**src/rtl/ucode_loader_pkg.sv**
```systemverilog
// Shared definitions for the serial uCode boot loader: sync byte and FSM state encodings.
package ucode_loader_pkg;

  localparam logic [7:0] LDR_SYNC = 8'hA5;

  typedef enum logic [3:0] {
    ST_IDLE,
    ST_BASE_H,
    ST_BASE_L,
    ST_CNT_H,
    ST_CNT_L,
    ST_DATA_H,
    ST_DATA_L,
    ST_CHECK,
    ST_DONE,
    ST_ERROR
  } ldr_state_e;

endpackage

```
**src/rtl/ucode_loader.sv**
```systemverilog
// Serial boot loader: assembles big-endian frames from a byte stream, writes uCode
// words into program memory and raises o_run once the frame checksum matches.
module ucode_loader
  import ucode_loader_pkg::*;
#(
  parameter int DATA_SZ = 16,
  parameter int ADDR_SZ = 10,
  parameter int TIMEOUT = 480_000
) (
  input  logic               i_clk,
  input  logic               i_rst,
  input  logic               i_rx_wr,
  input  logic [7:0]         i_rx_data,
  output logic               o_uc_wr,
  output logic [ADDR_SZ-1:0] o_uc_waddr,
  output logic [DATA_SZ-1:0] o_uc_wdata,
  output logic               o_busy,
  output logic               o_run,
  output logic               o_error
);

  localparam int SUM_W = ADDR_SZ + 7;
  localparam int TMR_W = $clog2(TIMEOUT + 1);
  localparam logic [SUM_W-1:0] MEM_MAX = SUM_W'(1) << ADDR_SZ;

  ldr_state_e         state, state_nx;
  logic [TMR_W-1:0]   timer;
  logic [7:0]         csum;
  logic [15:0]        idx;
  logic [15:0]        base;
  logic [15:0]        cnt;
  logic [7:0]         hi;
  logic               timeout;
  logic               accept;
  logic               wr_vld_p1;
  logic [ADDR_SZ-1:0] waddr_p1;
  logic [DATA_SZ-1:0] wdata_p1;

  // Whole window [base, base+count) must sit inside program memory.
  function automatic logic span_ok(input logic [15:0] b, input logic [15:0] c);
    logic [SUM_W-1:0] sum;
    sum = SUM_W'(b[ADDR_SZ-1:0]) + SUM_W'(c);
    return (b[15:ADDR_SZ] == '0) && (sum <= MEM_MAX);
  endfunction

  assign o_busy  = !(state inside {ST_IDLE, ST_DONE, ST_ERROR});
  assign o_run   = (state == ST_DONE);
  assign o_error = (state == ST_ERROR);
  assign timeout = o_busy && (timer == TMR_W'(TIMEOUT - 1));
  assign accept  = i_rx_wr && !timeout;

  assign o_uc_wr    = wr_vld_p1;
  assign o_uc_waddr = waddr_p1;
  assign o_uc_wdata = wdata_p1;

  always_comb begin
    state_nx = state;
    if (timeout) begin
      state_nx = ST_ERROR;
    end else if (i_rx_wr) begin
      case (state)
        ST_IDLE, ST_ERROR: if (i_rx_data == LDR_SYNC) state_nx = ST_BASE_H;
        ST_BASE_H: state_nx = ST_BASE_L;
        ST_BASE_L: state_nx = ST_CNT_H;
        ST_CNT_H:  state_nx = ST_CNT_L;
        ST_CNT_L: begin
          if (!span_ok(base, {cnt[15:8], i_rx_data})) state_nx = ST_ERROR;
          else if ({cnt[15:8], i_rx_data} == 16'd0)   state_nx = ST_CHECK;
          else                                        state_nx = ST_DATA_H;
        end
        ST_DATA_H: state_nx = ST_DATA_L;
        ST_DATA_L: state_nx = ((idx + 16'd1) == cnt) ? ST_CHECK : ST_DATA_H;
        ST_CHECK:  state_nx = (i_rx_data == csum) ? ST_DONE : ST_ERROR;
        default:   state_nx = state;
      endcase
    end
  end

  // Control state plus the registered write port (p1: one clock after the lo byte).
  always_ff @(posedge i_clk) begin
    if (i_rst) begin
      state     <= ST_IDLE;
      timer     <= '0;
      csum      <= '0;
      idx       <= '0;
      wr_vld_p1 <= 1'b0;
      waddr_p1  <= '0;
      wdata_p1  <= '0;
    end else begin
      state     <= state_nx;
      timer     <= (!o_busy || i_rx_wr) ? '0 : timer + TMR_W'(1);
      wr_vld_p1 <= accept && (state == ST_DATA_L);
      if (accept) begin
        if ((state == ST_IDLE || state == ST_ERROR) && i_rx_data == LDR_SYNC) begin
          csum <= '0;
          idx  <= '0;
        end else if (state inside {ST_BASE_H, ST_BASE_L, ST_CNT_H, ST_CNT_L,
                                   ST_DATA_H, ST_DATA_L}) begin
          csum <= csum ^ i_rx_data;
        end
        if (state == ST_DATA_L) begin
          waddr_p1 <= base[ADDR_SZ-1:0] + idx[ADDR_SZ-1:0];
          wdata_p1 <= DATA_SZ'({hi, i_rx_data});
          idx      <= idx + 16'd1;
        end
      end
    end
  end

  // Frame header and hi-byte holding registers carry no reset.
  always_ff @(posedge i_clk) begin
    if (accept) begin
      case (state)
        ST_BASE_H: base[15:8] <= i_rx_data;
        ST_BASE_L: base[7:0]  <= i_rx_data;
        ST_CNT_H:  cnt[15:8]  <= i_rx_data;
        ST_CNT_L:  cnt[7:0]   <= i_rx_data;
        ST_DATA_H: hi         <= i_rx_data;
        default: ;
      endcase
    end
  end

endmodule

```
**config.mk**
```make
export PLATFORM = asap7
export DESIGN_NAME = ucode_loader
export DESIGN_NICKNAME = d
export VERILOG_FILES = /design/src/rtl/ucode_loader_pkg.sv /design/src/rtl/ucode_loader.sv
export SDC_FILE = /design/constraint.sdc
export NUM_CORES = 1
export LEC_CHECK = 0
export ABC_CLOCK_PERIOD_IN_PS = 413
export BUFFER_PORTS_ARGS = -buffer_cell BUFx3_ASAP7_75t_R
export CORE_ASPECT_RATIO = 2
export CORE_MARGIN = 1
export CORE_UTILIZATION = 45
export CORNER = BC
export DETAILED_ROUTE_END_ITERATION = 10
export GPL_TIMING_DRIVEN = 0
export MAX_ROUTING_LAYER = M5
export PLACE_DENSITY_LB_ADDON = 0.15
export SLEW_MARGIN = 10
export SYNTH_ARGS = -nofsm -noshare
export SYNTH_HDL_FRONTEND = slang
export SYNTH_SLANG_ARGS = --single-unit
```
**constraint.sdc**
```tcl
# times in ps, capacitances in fF
create_clock -name i_clk -period 413 [get_ports i_clk]
set_input_delay 82.6 -clock i_clk [delete_from_list [all_inputs] [get_ports i_clk]]
set_output_delay 82.6 -clock i_clk [all_outputs]
set_load 3 [all_outputs]
```
Word-level counts from Yosys, hierarchy flattened:

Index checks and enable logic that the tools add are counted.

* input port bits: 11
* logic and storage cells: 78
* output and inout port bits: 30
* bits in registers: 114

* add/subtract/negate cells: 4
* equal/unequal tests: 15
* muxes and demuxes: 12
* reduce and logical (&&, ||, !) cells: 32
* bitwise operators: 1
* order comparisons: 1

Operator list (count)
* $mux W16: 2
* $pmux W4 S8: 1
* $add A19 B1 Y19 const B: 1
* $eq A19 B19 Y1 const B: 1
* $add A10 B16 Y17: 1
* $le A17 B11 Y1 const B: 1
* $add A16 B1 Y16 const B: 1
* $eq A16 B16 Y1: 1
* $eq A4 B3 Y1 const B: 4
* $logic_not A16 Y1: 1
* $mux W4: 4
* $mux W8: 2
* $reduce_and A2 Y1: 8
* $add A10 B10 Y10: 1
* $reduce_bool A9 Y1: 1
* $eq A4 B2 Y1 const B: 2
* $eq A4 B4 Y1 const B: 2
* $eq A8 B8 Y1: 1
* $eq A8 B8 Y1 const B: 1
* $reduce_bool A8 Y1: 1
* $xor A8 B8 Y8: 1
* $logic_not A6 Y1: 1
* $reduce_and A3 Y1: 2
* $reduce_bool A2 Y1: 3
* other kinds (12): 21

Longest topological paths before layout:

Gate-level depths: netlist of run 1.

* depth after elaboration: 7
* depth in mapped cells: 18
* depth with buffers taken out: 17

Least setup slack after synthesis of run 1:

Ideal clock, no wire load.

* path type: register to register
* start: register base[1]
* end: register waddr_p1[8], in the netlist o_uc_waddr[8]
* cell stages (with the launch flop): 18
* path slack: 64.8 ps
* clock period less this slack: 348.2 ps
* data required time: 397.8 ps
* buffers on the path: 0
* arrival time: 333.0 ps
* setup time: 15.2 ps
* path through: DFFHQNx1 -> INVx1 -> FAx1 -> INVx1 -> FAx1 -> INVx1 -> FAx1 -> INVx1 -> FAx1 -> INVx1 -> FAx1 -> INVx1 -> FAx1 -> FAx1 -> XNOR2x2 -> XNOR2x2 -> NAND2x1 -> OA211x2

* longest elaborated chain between the ends: 1

Ends and longest elaborated chain
* start, declared: RTL line ucode_loader.sv:30 `logic [15:0] base;`
* start signal, assigned: RTL line ucode_loader.sv:115 `ST_BASE_L: base[7:0] <= i_rx_data;`
* $add A10 B10 Y10: RTL line ucode_loader.sv:102 `waddr_p1 <= base[ADDR_SZ-1:0] + idx[ADDR_SZ-1:0];`
* end signal, assigned: RTL line ucode_loader.sv:102
* end, declared: RTL line ucode_loader.sv:36 `logic [ADDR_SZ-1:0] waddr_p1;`

Every way passes these cells.
A chain may end at the register's enable or synchronous reset.

Worst setup path after layout of run 1:

Same ends and word-level chain as after synthesis.

==> results.txt, run 1 <==
Fin. Hold Viols -> 0
Post-DP HPWL -> 1548 µm
Avg Inst Size Synth -> 0.1254 µm²
Via-to-Cell Ratio -> 6.878
CTS tree -> built
crit path DAT -> 417 ps
Least-Margin Pin Slew -> 58.82 ps
clk root buf -> BUFx4
Synth Cell Area -> 98.08 µm²
placed instance area -> 105.9 µm²
Sink Count -> 114
commonest non-fill, non-tap cell in the layout -> DFFHQNx1
Worst-Skew Late Latency -> 64 ps
I/O pin cnt -> 41
net switching power -> 658.7 µW
Setup crit start kind -> flop
combinational power share -> 39.9%
Async SR Flop Fraction -> 0%
final period utilization -> 88.09%
post-CTS sizing -> 0
DR WL/cell -> 2.071 µm
final setup vio count -> 0
share of layout cells above drive strength 1 -> 39.08%
Setup Crit Path Kind -> flop to flop
core area -> 215.6 µm²
Seq/Total Area, Yosys -> 33.89%
WP depth -> 17
hold_buf cts -> 0
vias in the first global route -> 6338
Max-cap violations -> 0
worst hold path depth -> 2
Relative slew margins -> 81.62%
CP Capture Type -> flop
CP dominant cell by count -> FAx1
crit path cell chain -> INVx1 > FAx1 > INVx1 > FAx1 > INVx1 > FAx1 > INVx1 > FAx1 > INVx1 > FAx1 > INVx1 > FAx1 > FAx1 > XNOR2x2 > XNOR2x2 > NAND2x1 > OA211x2
Max Root-Sink Buffers -> 2
# rows -> 77
filler cell count -> 1143
Post-Route WL -> 2083 µm
Sequential Power Share -> 30.4%
Post-CTS Repair Setup Buffers -> 0
worst path required time -> 466 ps
DRT Pass-1 Iters -> 4
CP max FO -> 5
sw frac -> 31.81%
synth unique cells -> 35
fin. max-slew vios -> 0
Setup Skew -> 5.369 ps
Critical-path top delay cell -> DFFHQNx1
Die ar. -> 284.6 µm²
most frequent cells in the layout -> DFFHQNx1, NAND2x1, INVx1, OA21x2, AO21x1
DR vias -> 6919
Buf/Inv on CP -> 6
die height -> 22.88 µm
Final #Nets -> 857
All-Layer GR Usage -> 11.96%
Max VDD drop -> 6979 µV
Mapped Nets -> 800
first-pass GRT wire length -> 3245 µm
H-tree levels -> 4
Syn-to-layout area delta -> 14.55%
Max Clock Freq -> 2749 MHz
LEAKAGE -> 0.07720 µW
run status -> completed
largest net degree at the start of global routing -> 17
DRC viols -> 0
Synth Warn # -> 1
total gr overflow -> 0
commonest register cell after synthesis -> DFFHQNx1
flops & latches, synth -> 114
final antenna-violating net count -> 0
TNS Setup -> 0 ps
RSZ-0062 raised after global routing -> no
pwr/cell area -> 18430 nW/µm²
Initial DRC Count -> 120
diode count -> 0
Post-Syn Instances -> 782
crit-path max cell delay -> 45 ps
clock power share -> 29.8%
I/O Buffers -> 38
R2R cell count -> 17
HP Class -> input port to flop
Die W -> 12.44 µm
Placer Congestion -> 0.6395
Worst-path clk slew -> 11 ps
fin crit period -> 363.8 ps
Starting Density -> 45.50%
delay-heaviest family, CP -> adder cells
Internal -> 1412 µW
CTS Buf Count -> 17
post-route cell area -> 112.4 µm²
## state kept, by name (all words and copies together) (netlist names)
signal,flops
timer,19
hi,8
o_uc_wdata,16
o_uc_wr,1
csum,8
idx,16
base,16
cnt,16
o_uc_waddr,10
state,4
## synth_stat cells, drive strengths merged, types with 3 or more instances
cell    count  area share, %
AND2       30            2.7
AND3       32            2.9
AND4       10            1.0
AND5       10            1.2
AO21       52            4.6
AO211       3           0.71
AO32        4           0.48
AOI21      12            1.4
AOI211      3           0.54
AOI22       3           0.45
BUF        54            4.3
DFFHQN    114             34
FA          7            1.5
INV        81            3.6
MAJ         4           0.54
NAND2      95            8.5
NOR2       28            2.5
OA21       55            5.7
OA211      35            4.2
OAI21       7           0.83
OAI22      10            1.5
OR2        26            2.3
OR3        24            2.1
OR4        10            1.0
OR5        11            1.3
XNOR2      35            5.7
XOR2       18            2.9
## metrics by stage
step           utilization (%)  hold slack (ps)  setup WS [ps]  instances  total power [µW]
6_report                 52.12            28.33          49.19       1006              2071
5_1_grt                  52.12            23.90          32.20       1006              2127
4_1_cts                  52.12            26.14          46.48       1006              2074
3_5_place_dp             49.13            44.50          44.60        974              1462
3_3_place_gp             49.13            44.16          45.23        974              1459
2_1_floorplan                -            43.32          64.85        782              1372
## layer usage
metal / wire, µm / global-route usage, %
M2: 831 / 20.57
M3: 1085 / 18.99
M4: 116 / 2.271
M5: 50 / 2.795
M6: 0 / -
M7: 0 / -
## kinds of logic (layout without fill, tap and decap cells)
family | count (synthesis) | in the layout | synth area share [%]
fa+ha+maj | 11 | 11 | 1.992
buf+inv | 135 | 205 | 7.864
simple gates | 279 | 279 | 26.03
flops | 114 | 114 | 33.89
compound gates | 190 | 190 | 21.55
xor+xnor | 53 | 53 | 8.667
## path summary, 6_finish.rpt
check / start / to / slack (ps)
worst min-delay path: i_rst / idx[0]$_SDFFE_PP0P_ / 28
worst max register to register: base[1]$_DFFE_PP_ / o_uc_waddr[8]$_SDFFE_PP0P_ / 49
worst max-delay path: base[1]$_DFFE_PP_ / o_uc_waddr[8]$_SDFFE_PP0P_ / 49
worst min register to register: base[15]$_DFFE_PP_ / base[15]$_DFFE_PP_ / 45
## power by group through the flow
| stage | clock network (µW) | logic, µW | registers [µW] |
|---|---|---|---|
| floorplan | 0 | 738 | 634 |
| global placement | 0 | 817 | 642 |
| detailed placement | 0 | 820 | 642 |
| CTS | 622 | 824 | 629 |
| global route | 637 | 857 | 634 |
| finish | 616 | 826 | 629 |
## area by class of cell
class	instances	area (µm²)	share of cell area [%]
tap	154	4.491	3.997
multi-input combinational	533	57.12	50.84
timing repair buffer	38	3.324	2.959
buffer	54	4.170	3.711
clock inverter	6	0.5395	0.4801
inverter	81	3.543	3.153
clock buffer	26	5.919	5.269
sequential	114	33.24	29.59
Power figures use the tool's default switching activity.
==> run 2: changes to the inputs <==
--- a/config.mk
+++ b/config.mk
@@ -12,7 +12,7 @@
 export CORE_UTILIZATION = 45
 export CORNER = BC
 export DETAILED_ROUTE_END_ITERATION = 10
-export GPL_TIMING_DRIVEN = 0
+export GPL_TIMING_DRIVEN = 1
 export MAX_ROUTING_LAYER = M5
 export PLACE_DENSITY_LB_ADDON = 0.15
 export SLEW_MARGIN = 10
==> constraint.sdc (replaced) <==
# times in ps, capacitances in fF
create_clock -name i_clk -period 413 [get_ports i_clk]
set_input_delay 41.3 -clock i_clk [delete_from_list [all_inputs] [get_ports i_clk]]
set_output_delay 41.3 -clock i_clk [all_outputs]
set_load 3 [all_outputs]
==> run 2 against run 1 <==
Highest routed layer unchanged. Non-clock buffer count fell by 39. Die area unchanged. Clock-buffer cell count grew 4. Clock power decreased by 0.8%.
==> results.txt, run 2 (synthesis gave the netlist of run 1 again) <==
Max VDD drop -> 6474 µV
RSZ-0062 raised after global routing -> no
Post-Route WL -> 1974 µm
pwr/cell area -> 18690 nW/µm²
CTS tree -> built
share of layout cells above drive strength 1 -> 36.29%
largest net degree at the start of global routing -> 44
All-Layer GR Usage -> 11.43%
Max Clock Freq -> 2740 MHz
Final #Nets -> 818
Die W -> 12.44 µm
Initial DRC Count -> 163
Sink Count -> 114
DRT Pass-1 Iters -> 4
CTS Buf Count -> 17
Relative slew margins -> 62.82%
Post-CTS Repair Setup Buffers -> 0
first-pass GRT wire length -> 3098 µm
final period utilization -> 88.36%
DR WL/cell -> 2.041 µm
Placed Cells -> 929
most frequent cells in the layout -> DFFHQNx1, NAND2x1, INVx1, OA21x2, AO21x1
final setup vio count -> 0
fin crit period -> 364.9 ps
Largest Register -> timer
CP Capture Type -> flop
crit-path max cell delay -> 46 ps
# rows -> 77
CP dominant cell by count -> FAx1
commonest non-fill, non-tap cell in the layout -> DFFHQNx1
Worst-Skew Late Latency -> 65 ps
Syn-to-layout area delta -> 11.58%
Starting Density -> 45.50%
DR vias -> 6740
Placer Congestion -> 0.5562
Setup crit start kind -> flop
Least-Margin Pin Slew -> 119.0 ps
Post-DP HPWL -> 1382 µm
TNS Setup -> 0 ps
core area -> 215.6 µm²
CP max FO -> 5
setup slack, reg-to-reg -> 48 ps
crit path cell chain -> INVx1 > FAx1 > INVx1 > FAx1 > INVx1 > FAx1 > INVx1 > FAx1 > INVx1 > FAx1 > INVx1 > FAx1 > FAx1 > XNOR2x2 > XNOR2x2 > NAND2x1 > OA211x2
Setup Crit Path Kind -> flop to flop
run status -> completed
Core Util, Final -> 50.77%
non-filler cells in the finished layout -> 967
I/O pin cnt -> 41
fin. max-slew vios -> 0
diode count -> 0
HP Class -> input port to flop
H-tree levels -> 4
Max Root-Sink Buffers -> 2
total gr overflow -> 0
vias in the first global route -> 6127
die height -> 22.88 µm
Max-cap violations -> 0
max reg flops -> 19
final antenna-violating net count -> 0
Critical-path top delay cell -> DFFHQNx1
Fin. Hold Viols -> 0
clk root buf -> BUFx4
crit path DAT -> 419 ps
Die ar. -> 284.6 µm²
Worst-path clk slew -> 12 ps
I/O Buffers -> 40
worst path required time -> 467 ps
DRC viols -> 0
LEAKAGE -> 0.07386 µW
Via-to-Cell Ratio -> 6.970
Setup Skew -> 6.494 ps
-- run 2: path summary, 6_finish.rpt --
path	cells past startpoint	end	startpoint
max	17	o_uc_waddr[8]$_SDFFE_PP0P_	base[1]$_DFFE_PP_
min	3	idx[1]$_SDFFE_PP0P_	i_rst
max reg2reg	17	o_uc_waddr[8]$_SDFFE_PP0P_	base[1]$_DFFE_PP_
min reg2reg	2	timer[4]$_SDFF_PP0_	timer[4]$_SDFF_PP0_
-- run 2: what timing repair did --
item                                   CTS  global route
hold buffers                             6             0
gates resized for setup                  0             0
endpoints found under the hold margin   24             0
-- run 2: layer usage --
layer	track usage (%)	wire, µm	vias up
M6	-	0	0
M5	3.103	51	0
M1	-	-	2669
M4	2.257	120	51
M3	17.67	1018	252
M7	-	0	-
M2	19.77	784	3768
-- run 2: worst max-delay path, delay by kind of cell (launching register included) --
family                     cells  cell delay [ps]
AOI/OAI and AO/OA              1               21
and+or+nand+nor                1                7
DFF                            1               46
adders and majority gates      7              142
buffers and inverters          6               87
xor gates and xnor gates       2               50
-- run 2: cell type report --
class | count | area, µm²
inverter | 81 | 3.543
timing repair buffer | 53 | 4.607
multi-input combinational | 533 | 57.14
clock inverter | 2 | 0.1458
tap | 154 | 4.491
fill | 1181 | 106.1
sequential | 114 | 33.24
clock buffer | 30 | 6.269
-- run 2: per-stage QoR --
stage	hold WS (ps)	setup WS, ps	area, µm²	power (µW)
3_3_place_gp	44.25	53.85	102.6	1437
6_report	5.618	48.05	109.4	2045
4_1_cts	0.1689	48.22	109.4	2051
3_5_place_dp	44.00	49.77	102.6	1439
2_1_floorplan	37.62	64.85	98.08	1372
5_1_grt	2.810	34.76	109.4	2102
-- run 2: power by group --
group	internal [µW]	switching, µW	total, µW
sequential	555	95.7	651
clock	425	186	611
combinational	426	357	784
==> run 3: changes to the inputs <==
--- a/config.mk
+++ b/config.mk
@@ -14,7 +14,7 @@
 export DETAILED_ROUTE_END_ITERATION = 10
 export GPL_TIMING_DRIVEN = 1
 export MAX_ROUTING_LAYER = M5
-export PLACE_DENSITY_LB_ADDON = 0.15
+export PLACE_DENSITY = 0.61
 export SLEW_MARGIN = 10
 export SYNTH_ARGS = -nofsm -noshare
 export SYNTH_HDL_FRONTEND = slang
==> run 3 against run 2 <==
Global-route usage down 0.29 points. Largest power group unchanged. First-iteration DRC count down 8.0%. Worst setup slack better by 1.1 ps. Total power down 7.7%. Largest cell class unchanged. Critical path depth unchanged. Register-to-register slack about the same. Clock power down 25%. Hold slack worse by 0.25 ps.
==> results.txt, run 3 (synthesis gave the netlist of run 1 again) <==
share of layout cells above drive strength 1 -> 35.73%
DR WL/cell -> 2.019 µm
commonest non-fill, non-tap cell in the layout -> DFFHQNx1
H-tree levels -> 4
Worst-Skew Late Latency -> 64 ps
DR vias -> 6634
final period utilization -> 88.10%
DRT Pass-1 Iters -> 3
Setup Crit Path Kind -> flop to flop
R2R Path Start -> base[1]$_DFFE_PP_
CP Capture Type -> flop
# rows -> 77
Least-Margin Pin Slew -> 122.5 ps
Die ar. -> 284.6 µm²
Placed Cells -> 928
largest net degree at the start of global routing -> 54
Sink Count -> 114
Fin. Hold Viols -> 0
M4 wire len -> 118 µm
All-Layer GR Usage -> 11.14%
final setup vio count -> 0
core area -> 215.6 µm²
I/O pin cnt -> 41
clk root buf -> BUFx4
post-CTS sizing -> 0
Largest Register -> timer
HP Class -> input port to flop
max reg flops -> 19
I/O Buffers -> 40
LEAKAGE -> 0.07163 µW
total gr overflow -> 0
worst hold path depth -> 2
DRC viols -> 0
Reg2Reg Capture Point -> o_uc_waddr[8]$_SDFFE_PP0P_
Post-Route WL -> 1938 µm
pre-CTS setup slack -> 46.95 ps
setup ws final -> 49.14 ps
non-filler cells in the finished layout -> 960
CTS tree -> built
pwr/cell area -> 17600 nW/µm²
Final #Nets -> 813
Relative slew margins -> 61.72%
FF/Latch Area -> 33.24 µm²
crit path DAT -> 416 ps
CTS Buf Count -> 17
Max Root-Sink Buffers -> 2
hold_sp -> i_rx_data[6]
Syn-to-layout area delta -> 9.350%
final antenna-violating net count -> 0
Setup crit start kind -> flop
diode count -> 0
footprint of the multi-input gates -> 57.14 µm²
Worst-path clk slew -> 11 ps
RSZ-0062 raised after global routing -> no
Max Clock Freq -> 2748 MHz
Core Util, Final -> 49.76%
Initial DRC Count -> 150
most frequent cells in the layout -> DFFHQNx1, NAND2x1, INVx1, OA21x2, AO21x1
fin. max-slew vios -> 0
routed wl M3 -> 1033 µm
wl on M2 -> 743 µm
Post-DP HPWL -> 1371 µm
total power -> 1888 µW
Setup Skew -> 5.447 ps
worst path required time -> 465 ps
Die W -> 12.44 µm
Placer Congestion -> 0.5955
R2R cell count -> 17
run status -> completed
die height -> 22.88 µm
CP max FO -> 5
vias in the first global route -> 6063
Hold Path End -> cnt[14]$_DFFE_PP_
fin crit period -> 363.9 ps
Starting Density -> 45.50%
filler cell count -> 1145
setup slack, reg-to-reg -> 49 ps
TNS Setup -> 0 ps
first-pass GRT wire length -> 3039 µm
Via-to-Cell Ratio -> 6.910
Max-cap violations -> 0
Max VDD drop -> 6383 µV
-- run 3: changes by cell type in the layout (fill, tap and decap cells not counted), sizes merged --
cell  delta
INV      +2
BUF      -9
-- run 3: where the power goes --
group / internal, µW / leakage [µW] / switching [µW]
registers: 555 / 0.0178 / 93.7
clock network: 283 / 0.00411 / 175
logic: 426 / 0.0497 / 355
total: 1260 / 0.0716 / 624
-- run 3: area by class of cell --
type	instances	area share, %
multi-input cells	533	53.28
flip-flops and latches	114	31.00
well taps	154	4.187
clock buffers	26	4.024
repair buffers	48	3.942
inverters	81	3.303
clock inverters	4	0.2719
-- run 3: worst max path at each step --
stage,from,end,slack [ps],depth (start not counted)
finish,base[1]$_DFFE_PP_,o_uc_waddr[8]$_SDFFE_PP0P_,49,17
global route,base[1]$_DFFE_PP_,o_uc_waddr[8]$_SDFFE_PP0P_,30,17
CTS,base[1]$_DFFE_PP_,o_uc_waddr[8]$_SDFFE_PP0P_,51,17
detailed placement,base[1]$_DFFE_PP_,o_uc_waddr[8]$_SDFFE_PP0P_,47,17
global placement,base[1]$_DFFE_PP_,o_uc_waddr[8]$_SDFFE_PP0P_,54,17
floorplan,base[1]$_DFFE_PP_,o_uc_waddr[8]$_SDFFE_PP0P_,65,17
-- run 3: per-layer routing --
metal  GRT usage, %  part of all wire (%)
M7                -                     0
M6                -                     0
M5            2.711                   2.2
M4            2.386                   6.1
M3            17.95                    53
M2            18.47                    38
-- run 3: what timing repair did --
item                                   in CTS  in global routing
endpoints found under the hold margin      10                  1
setup buffers                               0                  0
hold buffers                                1                  1
-- run 3: stage by stage --
stage	cell area, µm²	hold slack [ps]
2_1_floorplan	98.08	37.62
3_3_place_gp	102.5	44.34
3_5_place_dp	102.5	44.19
4_1_cts	107.2	0.2809
5_1_grt	107.3	1.594
6_report	107.3	5.366
-- run 3: worst max-delay path, cell delays in order, from the launching register on --
cell,delay [ps]
DFFHQNx1,45
INVx1,25
FAx1,24
INVx1,12
FAx1,17
INVx1,12
FAx1,17
INVx1,12
FAx1,17
INVx1,12
FAx1,17
INVx1,13
FAx1,29
FAx1,22
XNOR2x2,25
XNOR2x2,25
NAND2x1,7
OA211x2,21
